===== config.mk =====
export PLATFORM = ihp-sg13g2
export DESIGN_NAME = next_pc_ctrl
export DESIGN_NICKNAME = d
export VERILOG_FILES = /design/src/rtl/next_pc_ctrl_pkg.sv /design/src/rtl/next_pc_ctrl_bht_table.sv /design/src/rtl/next_pc_ctrl.sv
export SDC_FILE = /design/constraint.sdc
export NUM_CORES = 1
export LEC_CHECK = 0
export ABC_AREA = 1
export ABC_CLOCK_PERIOD_IN_PS = 9950
export BUFFER_PORTS_ARGS = -buffer_cell sg13g2_buf_2
export CAP_MARGIN = 10
export CORE_ASPECT_RATIO = 1.1
export CORE_MARGIN = 22
export CORE_UTILIZATION = 45
export CTS_CLUSTER_SIZE = 4
export DETAILED_ROUTE_END_ITERATION = 10
export GPL_TIMING_DRIVEN = 0
export PLACE_DENSITY_LB_ADDON = 0.08
export SLEW_MARGIN = 10
export SYNTH_ARGS = -nofsm -noshare
export SYNTH_HDL_FRONTEND = slang
export SYNTH_SLANG_ARGS = --single-unit

===== constraint.sdc =====
create_clock -name clk -period 9.95 [get_ports clk]
set_clock_uncertainty 0.1 [all_clocks]
set_input_delay 0.995 -clock clk [delete_from_list [all_inputs] [get_ports clk]]
set_output_delay 0.995 -clock clk [all_outputs]
set_load 0.02 [all_outputs]

===== src/rtl/next_pc_ctrl_pkg.sv =====
// Shared constants for the next-PC select path: opcode values, PC mux encodings,
// prediction modes and the 2-bit branch history counter states.
package next_pc_ctrl_pkg;

    localparam logic [6:0] OPC_JAL    = 7'b1101111;
    localparam logic [6:0] OPC_JALR   = 7'b1100111;
    localparam logic [6:0] OPC_BRANCH = 7'b1100011;

    localparam logic [1:0] PC_SEL_PC4    = 2'b00;
    localparam logic [1:0] PC_SEL_JAL    = 2'b01;
    localparam logic [1:0] PC_SEL_JALR   = 2'b10;
    localparam logic [1:0] PC_SEL_BR_FIX = 2'b11;

    localparam int PRED_STATIC = 0;
    localparam int PRED_BHT    = 1;
    localparam int PRED_BTFN   = 2;

    typedef enum logic [1:0] {
        CTR_SNT = 2'b00,
        CTR_WNT = 2'b01,
        CTR_WT  = 2'b10,
        CTR_ST  = 2'b11
    } bht_ctr_e;

endpackage


===== src/rtl/next_pc_ctrl_bht_table.sv =====
// Branch history table: DEPTH x 2-bit saturating counters, asynchronous read,
// one update port. A same-cycle read of the entry being written returns the old value.
module next_pc_ctrl_bht_table
    import next_pc_ctrl_pkg::*;
#(
    parameter  int DEPTH = 64,
    localparam int IDX_W = $clog2(DEPTH)
) (
    input  logic             clk,
    input  logic             rst,
    input  logic [IDX_W-1:0] i_rd_idx,
    output logic [1:0]       o_rd_ctr,
    input  logic             i_wr_en,
    input  logic [IDX_W-1:0] i_wr_idx,
    input  logic             i_wr_taken
);

    logic [1:0] r_ctr [DEPTH];

    function automatic logic [1:0] sat_step(input logic [1:0] c, input logic up);
        if (up)
            return (c == 2'b11) ? c : c + 2'd1;
        else
            return (c == 2'b00) ? c : c - 2'd1;
    endfunction

    always_ff @(posedge clk or posedge rst) begin
        if (rst) begin
            for (int i = 0; i < DEPTH; i++)
                r_ctr[i] <= CTR_WNT;
        end else if (i_wr_en) begin
            r_ctr[i_wr_idx] <= sat_step(r_ctr[i_wr_idx], i_wr_taken);
        end
    end

    assign o_rd_ctr = r_ctr[i_rd_idx];

endmodule


===== src/rtl/next_pc_ctrl.sv =====
// Next-PC select: fetch-time JAL/branch prediction, EX-time JALR and branch-correction
// redirects, multi-cycle wrong-path flush and branch/mispredict counters.
module next_pc_ctrl
    import next_pc_ctrl_pkg::*;
#(
    parameter int XLEN         = 32,
    parameter int BHT_DEPTH    = 64,
    parameter int PREDICT_MODE = 1,
    parameter int FLUSH_CYCLES = 2,
    parameter int CNT_W        = 32
) (
    input  logic             clk,
    input  logic             rst,
    input  logic [31:0]      icache_dout,
    input  logic [XLEN-1:0]  fetch_pc,
    input  logic             fetch_valid,
    input  logic             ex_valid,
    input  logic [XLEN-1:0]  ex_pc,
    input  logic             ex_is_branch,
    input  logic             ex_is_jalr,
    input  logic             ex_taken,
    input  logic             ex_pred_taken,
    output logic [1:0]       pc_sel,
    output logic             pred_taken,
    output logic             flush,
    output logic [CNT_W-1:0] branch_cnt,
    output logic [CNT_W-1:0] mispred_cnt
);

    localparam int IDX_W = $clog2(BHT_DEPTH);
    localparam int FC_W  = (FLUSH_CYCLES > 1) ? $clog2(FLUSH_CYCLES) : 1;
    localparam logic [FC_W-1:0] FC_LOAD = FC_W'(FLUSH_CYCLES - 1);

    logic [FC_W-1:0]  r_flush_cnt;
    logic [CNT_W-1:0] r_branch_cnt;
    logic [CNT_W-1:0] r_mispred_cnt;

    logic [6:0] w_opc;
    logic [1:0] w_bht_ctr;
    logic       w_br_pred;
    logic [1:0] w_fetch_sel;
    logic       w_fetch_pred;
    logic       w_ex_ok;
    logic       w_ex_br;
    logic       w_ex_mispred;
    logic       w_redir_jalr;
    logic       w_redir_br;
    logic       w_redirect;
    logic       w_unused;

    function automatic logic [CNT_W-1:0] sat_inc(input logic [CNT_W-1:0] v);
        return (&v) ? v : v + 1'b1;
    endfunction

    // EX stage is trusted only once the previous redirect's wrong-path shadow has drained
    assign w_ex_ok      = ex_valid & (r_flush_cnt == '0);
    assign w_ex_br      = w_ex_ok & ex_is_branch;
    assign w_ex_mispred = ex_taken ^ ex_pred_taken;
    assign w_redir_jalr = w_ex_ok & ex_is_jalr;
    assign w_redir_br   = w_ex_br & w_ex_mispred;
    assign w_redirect   = w_redir_jalr | w_redir_br;

    generate
        if (PREDICT_MODE == PRED_BHT) begin : g_bht
            next_pc_ctrl_bht_table #(.DEPTH(BHT_DEPTH)) u_bht (
                .clk        (clk),
                .rst        (rst),
                .i_rd_idx   (fetch_pc[IDX_W+1:2]),
                .o_rd_ctr   (w_bht_ctr),
                .i_wr_en    (w_ex_br),
                .i_wr_idx   (ex_pc[IDX_W+1:2]),
                .i_wr_taken (ex_taken)
            );
        end else begin : g_no_bht
            assign w_bht_ctr = CTR_WNT;
        end
    endgenerate

    assign w_opc     = icache_dout[6:0];
    assign w_br_pred = (PREDICT_MODE == PRED_BHT)  ? w_bht_ctr[1]    :
                       (PREDICT_MODE == PRED_BTFN) ? icache_dout[31] : 1'b0;

    always_comb begin
        w_fetch_sel  = PC_SEL_PC4;
        w_fetch_pred = 1'b0;
        if (fetch_valid) begin
            if (w_opc == OPC_JAL) begin
                w_fetch_sel  = PC_SEL_JAL;
                w_fetch_pred = 1'b1;
            end else if (w_opc == OPC_BRANCH) begin
                w_fetch_pred = w_br_pred;
                w_fetch_sel  = w_br_pred ? PC_SEL_JAL : PC_SEL_PC4;
            end
        end
    end

    always_comb begin
        pc_sel = w_fetch_sel;
        if (w_redir_jalr)
            pc_sel = PC_SEL_JALR;
        else if (w_redir_br)
            pc_sel = PC_SEL_BR_FIX;
    end

    assign pred_taken = w_fetch_pred;
    assign flush      = w_redirect | (r_flush_cnt != '0);

    always_ff @(posedge clk or posedge rst) begin
        if (rst)
            r_flush_cnt <= '0;
        else if (w_redirect)
            r_flush_cnt <= FC_LOAD;
        else if (r_flush_cnt != '0)
            r_flush_cnt <= r_flush_cnt - 1'b1;
    end

    always_ff @(posedge clk or posedge rst) begin
        if (rst) begin
            r_branch_cnt  <= '0;
            r_mispred_cnt <= '0;
        end else if (w_ex_br) begin
            r_branch_cnt <= sat_inc(r_branch_cnt);
            if (w_ex_mispred)
                r_mispred_cnt <= sat_inc(r_mispred_cnt);
        end
    end

    assign branch_cnt  = r_branch_cnt;
    assign mispred_cnt = r_mispred_cnt;

    // Only the index bits of the PCs and a few instruction bits matter here
    assign w_unused = ^{fetch_pc, ex_pc, icache_dout, w_bht_ctr};

endmodule


==> impl_metrics.tcl, run 1 <==
set metrics [dict create \
    status "finished with violations" \
    violations "max-fanout violations" \
    drt_pass1_iterations 4 \
    gr-total-overflow 0 \
    avgSynthCellArea_um2 15.2 \
    cts_root_buf "buf_8" \
    drt_iter0_markers 553 \
    worstPathRequired_ns 8.86 \
    cts_hold_buf 0 \
    nets 1535 \
    synth_area_leaders "dfrbpq_1 (52%), nand2_1 (11%), o21ai_1 (7.8%)" \
    arrival_ns 3.03 \
    grt_use_metal3_pct 15.9 \
    cts_setup_buffers 0 \
    h-tree-depth 5 \
    crit_path_end_kind "primary output" \
    fin_cells 1430 \
    row_count 55 \
    ys_ff_latch 193 \
    rsz0062_at_grt "no" \
    vias_per_cell 6.35 \
    max_slew_margin_pct 72.0 \
    synthFlopType "dfrbpq_1" \
    synth_nets 1301 \
    die_h_um 255 \
    wl_mm 44.6 \
    grt.total_usage_pct 9.88 \
    setup_tns_ns 0 \
    die_area_um2 59900 \
    syn_inst 1197 \
    cp.buffers_inverters 8 \
    port_buffers 93 \
    drive_gt1_share_pct 12.9 \
    via_count 9087 \
    antenna_cells 0 \
    dp_hpwl_mm 33.5 \
    synth_common_cells "nand2_1 (277), dfrbpq_1 (193), o21ai_1 (155), nor2_1 (90), inv_1 (85)" \
    final_cell_area_um2 21100 \
    drv_fanout 1 \
    synth.distinct_cells 27 \
    grt_pass1_wl_mm 66.4 \
    start_util_pct 45.7 \
    slowest_delay_ns 0.21 \
    syn2layout_area_growth_pct 16.6 \
    seq_area_frac_synth_pct 52.1 \
    grt_max_degree 17 \
    cpMostUsedCell "buf_1" \
    cp_slowest_cell "buf_1" \
    fmax_ghz 0.242 \
    cp_max_fo 8 \
    clock_latency_ns 0.38 \
    crit_type "input port to primary output" \
    slew_viol_final 0 \
    post_drt_wl_per_cell_um 31.2 \
    synth_area_um2 18100 \
    grtUsagemetal4_pct 0.319 \
    tap_cells 0 \
    antenna_found_initial 0 \
    clk_pin_slew_ns 0.03 \
    cts_buffer_depth 3 \
    synth_largest_area_cell "dfrbpq_1" \
    cts_buffers 49 \
    dp_cells 1380 \
    crit_chain "buf_1 -> buf_1 -> inv_1 -> buf_1 -> buf_1 -> buf_1 -> buf_1 -> nand2_1 -> a221oi_1 -> nor3_1 -> nand3b_1 -> a21oi_1 -> o21ai_1 -> a21oi_1 -> nor2_1 -> nor2b_1 -> buf_2" \
    yosysWarnings 1 \
    cts_resized 0 \
    power_density_nw_per_um2 95.8 \
    ant_nets 0 \
    synth_top_area_share_pct 52.1 \
    worst_pin_slew_ns 0.702 \
    drc_errors 0 \
    vdd.ir_drop.worst_uv 1990 \
    post-synth-top-count-cell "nand2_1" \
    grt_busiest_layer "Metal2" \
    placed_area_um2 19600 \
    cts_sinks 193 \
    core_um2 39700 \
    cap_viol_max_count 0 \
    fin_crit_sh_pct 41.5 \
    grt_pass1_vias 9033 \
    cp-start-kind "input port" \
    hold_class "register to register" \
    grt_util_metal2_pct 24.2 \
    cp_top_family "buffers and inverters" \
    die_x_um 235 \
    ioPinCount 172 \
    fin_crit_ns 4.13 \
    gp_congestion 0.530 \
    cts_tree "done" \
    setup_violations 0 \
    power_leakage_nw 1270 \
    post-route-util_pct 53.2 \
    finalHoldViolCount 0 \
]
area by class of cell:
type                            instances  area (µm²)
Buffer                                 57         492
Fill cell                            2277       18600
Multi-Input combinational cell        862        7730
Inverter                               85         463
Timing Repair Buffer                  183        1500
Clock buffer                           49        1500
Clock inverter                          1        5.44
Sequential cell                       193        9450
final timing paths:
kind / from / endpoint / slack [ns] / cells past startpoint
setup / recovery: fetch_pc[4] / pc_sel[0] / 5.82 / 17
hold / removal: g_bht.u_bht.r_ctr[126] / g_bht.u_bht.r_ctr[126] / 0.19 / 2
setup reg to reg: branch_cnt[0] / branch_cnt[26] / 6.45 / 17
hold reg to reg: g_bht.u_bht.r_ctr[126] / g_bht.u_bht.r_ctr[126] / 0.19 / 2
max in group asynchronous: rst / mispred_cnt[7] / 7.96 / 7
min in group asynchronous: rst / g_bht.u_bht.r_ctr[81] / 1.10 / 4
registers in the layout, summed over array words and instances, names as in the netlist:
| signal | count |
|---|---|
| r_flush_cnt | 1 |
| g_bht.u_bht.r_ctr | 128 |
| mispred_cnt | 32 |
| branch_cnt | 32 |
cell families after synthesis:
group,synth area share [%]
compound gates,14.0
xor+xnor,4.00
buf+inv,5.26
flops,52.1
simple gates,24.6
power breakdown:
group / total (W) / switching, W / internal (W)
combinational: 0.000156 / 0.000102 / 0.0000542
clock: 0.000722 / 0.000243 / 0.000478
sequential: 0.00115 / 0.0000284 / 0.00112
total: 0.00203 / 0.000373 / 0.00165
per-stage QoR:
stage               setup slack [ns]  hold slack, ns  power, W
floorplan                       5.37           0.166   0.00125
CTS                             5.86           0.190   0.00203
detailed placement              5.86           0.181   0.00131
global route                    5.70           0.203   0.00209
global placement                3.87           0.176   0.00132
finish                          5.82           0.187   0.00203
layout by cell type, fill, tap and decap left out:
| master | n |
|---|---|
| a21o_1 | 10 |
| a21oi_1 | 58 |
| a221oi_1 | 3 |
| a22oi_1 | 40 |
| and2_1 | 5 |
| and3_1 | 2 |
| and4_1 | 1 |
| buf_1 | 140 |
| buf_16 | 16 |
| buf_2 | 93 |
| buf_4 | 4 |
| buf_8 | 36 |
| dfrbpq_1 | 193 |
| inv_1 | 86 |
| nand2_1 | 277 |
| nand2_2 | 31 |
| nand2b_1 | 9 |
| nand3_1 | 51 |
| nand3b_1 | 3 |
| nand4_1 | 18 |
| nor2_1 | 90 |
| nor2b_1 | 20 |
| nor3_1 | 18 |
| nor3_2 | 5 |
| nor4_1 | 15 |
| o21ai_1 | 155 |
| or2_1 | 1 |
| xnor2_1 | 32 |
| xor2_1 | 18 |
metal layers:
metal	share of wire, %	wire length [µm]
Metal2	49	21900
Metal3	44	19800
Metal4	6.5	2880
Metal5	0.087	39
worst register-to-register path: stages, from the launching register on:
cell and delay (ns):
dfrbpq_1 0.25, nand3_1 0.21, nor3_2 0.18, nand4_1 0.26
nor3_2 0.18, nand4_1 0.25, nor3_2 0.20, nand4_1 0.28
nor3_2 0.18, nand4_1 0.26, nor3_2 0.22, nand4_1 0.14
buf_4 0.12, nand2_2 0.07, buf_8 0.11, buf_1 0.24
nand2_2 0.08, nand2_1 0.04
Note: power is estimated with default switching activity, not from simulation.
==> run 2, diff against run 1 <==
--- a/config.mk
+++ b/config.mk
@@ -6,7 +6,7 @@
 export NUM_CORES = 1
 export LEC_CHECK = 0
 export ABC_AREA = 1
-export ABC_CLOCK_PERIOD_IN_PS = 9950
+export ABC_CLOCK_PERIOD_IN_PS = 3500
 export BUFFER_PORTS_ARGS = -buffer_cell sg13g2_buf_2
 export CAP_MARGIN = 10
 export CORE_ASPECT_RATIO = 1.1
==> constraint.sdc (replaced) <==
create_clock -name clk -period 3.5 [get_ports clk]
set_clock_uncertainty 0.1 [all_clocks]
set_input_delay 0.35 -clock clk [delete_from_list [all_inputs] [get_ports clk]]
set_output_delay 0.35 -clock clk [all_outputs]
set_load 0.02 [all_outputs]
==> run 2 against run 1 <==
Compared with the run above: cell count grew 0.70%; worst setup slack lost 5.5 ns; wire length grew 0.21%; register-to-register slack lost 6.1 ns; the flow still finishes with violations (max-fanout violations); power grew to 2.8 times the previous value; non-clock buffer count grew 10; cell area grew 0.39%; sequential power grew to 2.8 times the previous value; global-route usage is essentially flat; via count grew 1.1%; highest routed layer is now Metal4.
==> impl_metrics.tcl, run 2 (synthesis gave the netlist of run 1 again) <==
set metrics [dict create \
    slowest_delay_ns 0.25 \
    wl_mm 44.7 \
    drt_pass1_iterations 4 \
    power_leakage_nw 1260 \
    finalHoldViolCount 0 \
    worstSetupStartpoint "branch_cnt[0]" \
    gp_congestion 0.533 \
    clk_pin_slew_ns 0.03 \
    power_density_nw_per_um2 272 \
    via_count 9186 \
    worstPathRequired_ns 3.66 \
    grt_pass1_vias 9053 \
    hold_class "input port to register" \
    cts_sinks 193 \
    core_um2 39700 \
    cp_max_fo 8 \
    worst_pin_slew_ns 0.648 \
    nets 1545 \
    cts_root_buf "buf_8" \
    cts_buffer_depth 3 \
    die_x_um 235 \
    fin_crit_ns 3.15 \
    drc_errors 0 \
    h-tree-depth 5 \
    fmax_ghz 0.317 \
    fin_crit_sh_pct 90.1 \
    violations "max-fanout violations" \
    arrival_ns 3.31 \
    tap_cells 0 \
    vias_per_cell 6.38 \
    die_area_um2 59900 \
    vdd.ir_drop.worst_uv 8020 \
    swShare_pct 18.6 \
    min_from "ex_is_jalr" \
    max_slew_margin_pct 74.2 \
    largest_reg_flops 128 \
    cp-start-kind "register" \
    status "finished with violations" \
    setup_violations 0 \
    port_buffers 93 \
    cp_top_family "simple AND/OR/NAND/NOR gates" \
    gr-total-overflow 0 \
    worst_r2r_startpoint "branch_cnt[0]" \
    placed_area_um2 19600 \
    crit_path_end_kind "register" \
    cts_buffers 49 \
    ant_nets 0 \
    cts_tree "done" \
    slew_viol_final 0 \
    final_common_cell "nand2_1" \
    die_h_um 255 \
    top_register "g_bht.u_bht.r_ctr" \
    crit_chain "nand3_1 -> nor3_2 -> nand4_1 -> buf_2 -> nor3_2 -> nand4_1 -> buf_2 -> nor3_2 -> nand4_1 -> buf_2 -> nor3_2 -> nand4_1 -> nor3_2 -> nand4_1 -> buf_4 -> nand2_2 -> buf_8 -> buf_1 -> nand2_2 -> nand2_1" \
    cp_slowest_cell "dfrbpq_1" \
    drive_gt1_share_pct 13.2 \
    post_drt_wl_per_cell_um 31.0 \
    syn2layout_area_growth_pct 17.0 \
    dp_hpwl_mm 33.2 \
    grt_pass1_wl_mm 66.6 \
    final_cell_area_um2 21200 \
    power.switching_w 0.00107 \
    antenna_cells 0 \
    grt_max_degree 17 \
    final_cell_mix "nand2_1 (277), dfrbpq_1 (193), o21ai_1 (155)" \
    combPwrFrac_pct 7.8 \
    setup_tns_ns 0 \
    clock_latency_ns 0.38 \
    start_util_pct 45.7 \
    power.internal_w 0.00470 \
    drv_fanout 1 \
    ioPinCount 172 \
    post-route-util_pct 53.4 \
    clockPowerShare_pct 35.7 \
    antenna_found_initial 0 \
    pwr-share-seq_pct 56.6 \
    cp.buffers_inverters 6 \
    grt.total_usage_pct 9.90 \
    row_count 55 \
    drt_iter0_markers 480 \
    r2r_slack_ns 0.35 \
    cap_viol_max_count 0 \
    crit_type "register to register" \
]
## run 2: per-layer routing
layer   GRT usage, %  wire length [µm]
Metal4         0.421              2560
Metal3          16.0             20000
Metal5             0                 0
Metal2          24.1             22200
## run 2: cell type report
class / instances / area, µm²
fillers: 2286 / 18500
flip-flops and latches: 193 / 9450
multi-input cells: 862 / 7730
repair buffers: 193 / 1580
clock buffers: 49 / 1500
plain buffers: 57 / 492
inverters: 85 / 464
clock inverters: 1 / 5.44
## run 2: worst reg2reg max path, stage by stage (launching register included)
cell and delay (ns):
dfrbpq_1 0.25, nand3_1 0.21, nor3_2 0.18, nand4_1 0.14
buf_2 0.11, nor3_2 0.13, nand4_1 0.14, buf_2 0.12
nor3_2 0.14, nand4_1 0.13, buf_2 0.11, nor3_2 0.12
nand4_1 0.21, nor3_2 0.18, nand4_1 0.13, buf_4 0.12
nand2_2 0.08, buf_8 0.11, buf_1 0.22, nand2_2 0.08
nand2_1 0.04
## run 2: timing repair
action | CTS | global route
endpoints found under the setup margin | 24 | 25
hold buffers | 0 | 0
setup buffers | 2 | 8
pin swaps | 1 | 4
gates resized for setup | 0 | 1
hold endpoints to repair | 0 | 0
## run 2: worst paths after layout
| kind | to | cells past startpoint |
|---|---|---|
| min reg2reg | g_bht.u_bht.r_ctr[126] | 2 |
| min | r_flush_cnt | 3 |
| max reg2reg | branch_cnt[11] | 20 |
| max | branch_cnt[11] | 20 |
| max in group asynchronous | branch_cnt[27] | 6 |
| min in group asynchronous | g_bht.u_bht.r_ctr[81] | 4 |
## run 2: per-stage QoR
stage | cells | worst slack (ns) | power, W | hold slack, ns
after detailed placement | 1380 | -0.0226 | 0.00373 | 0.181
after global routing | 1440 | -0.00539 | 0.00594 | 0.0740
final | 1440 | 0.346 | 0.00577 | 0.108
after CTS | 1432 | 0.0688 | 0.00578 | 0.0794
after global placement | 1290 | 0.350 | 0.00371 | 0.176
after floorplan | 1197 | 0.754 | 0.00354 | 0.166
## run 2: power by group through the flow
stage | logic, W | clock network, W | registers (W)
6_report | 0.000448 | 0.00206 | 0.00326
3_3_place_gp | 0.000408 | 0 | 0.00331
2_1_floorplan | 0.000246 | 0 | 0.00330
4_1_cts | 0.000447 | 0.00207 | 0.00326
5_1_grt | 0.000496 | 0.00217 | 0.00327
3_5_place_dp | 0.000446 | 0 | 0.00329
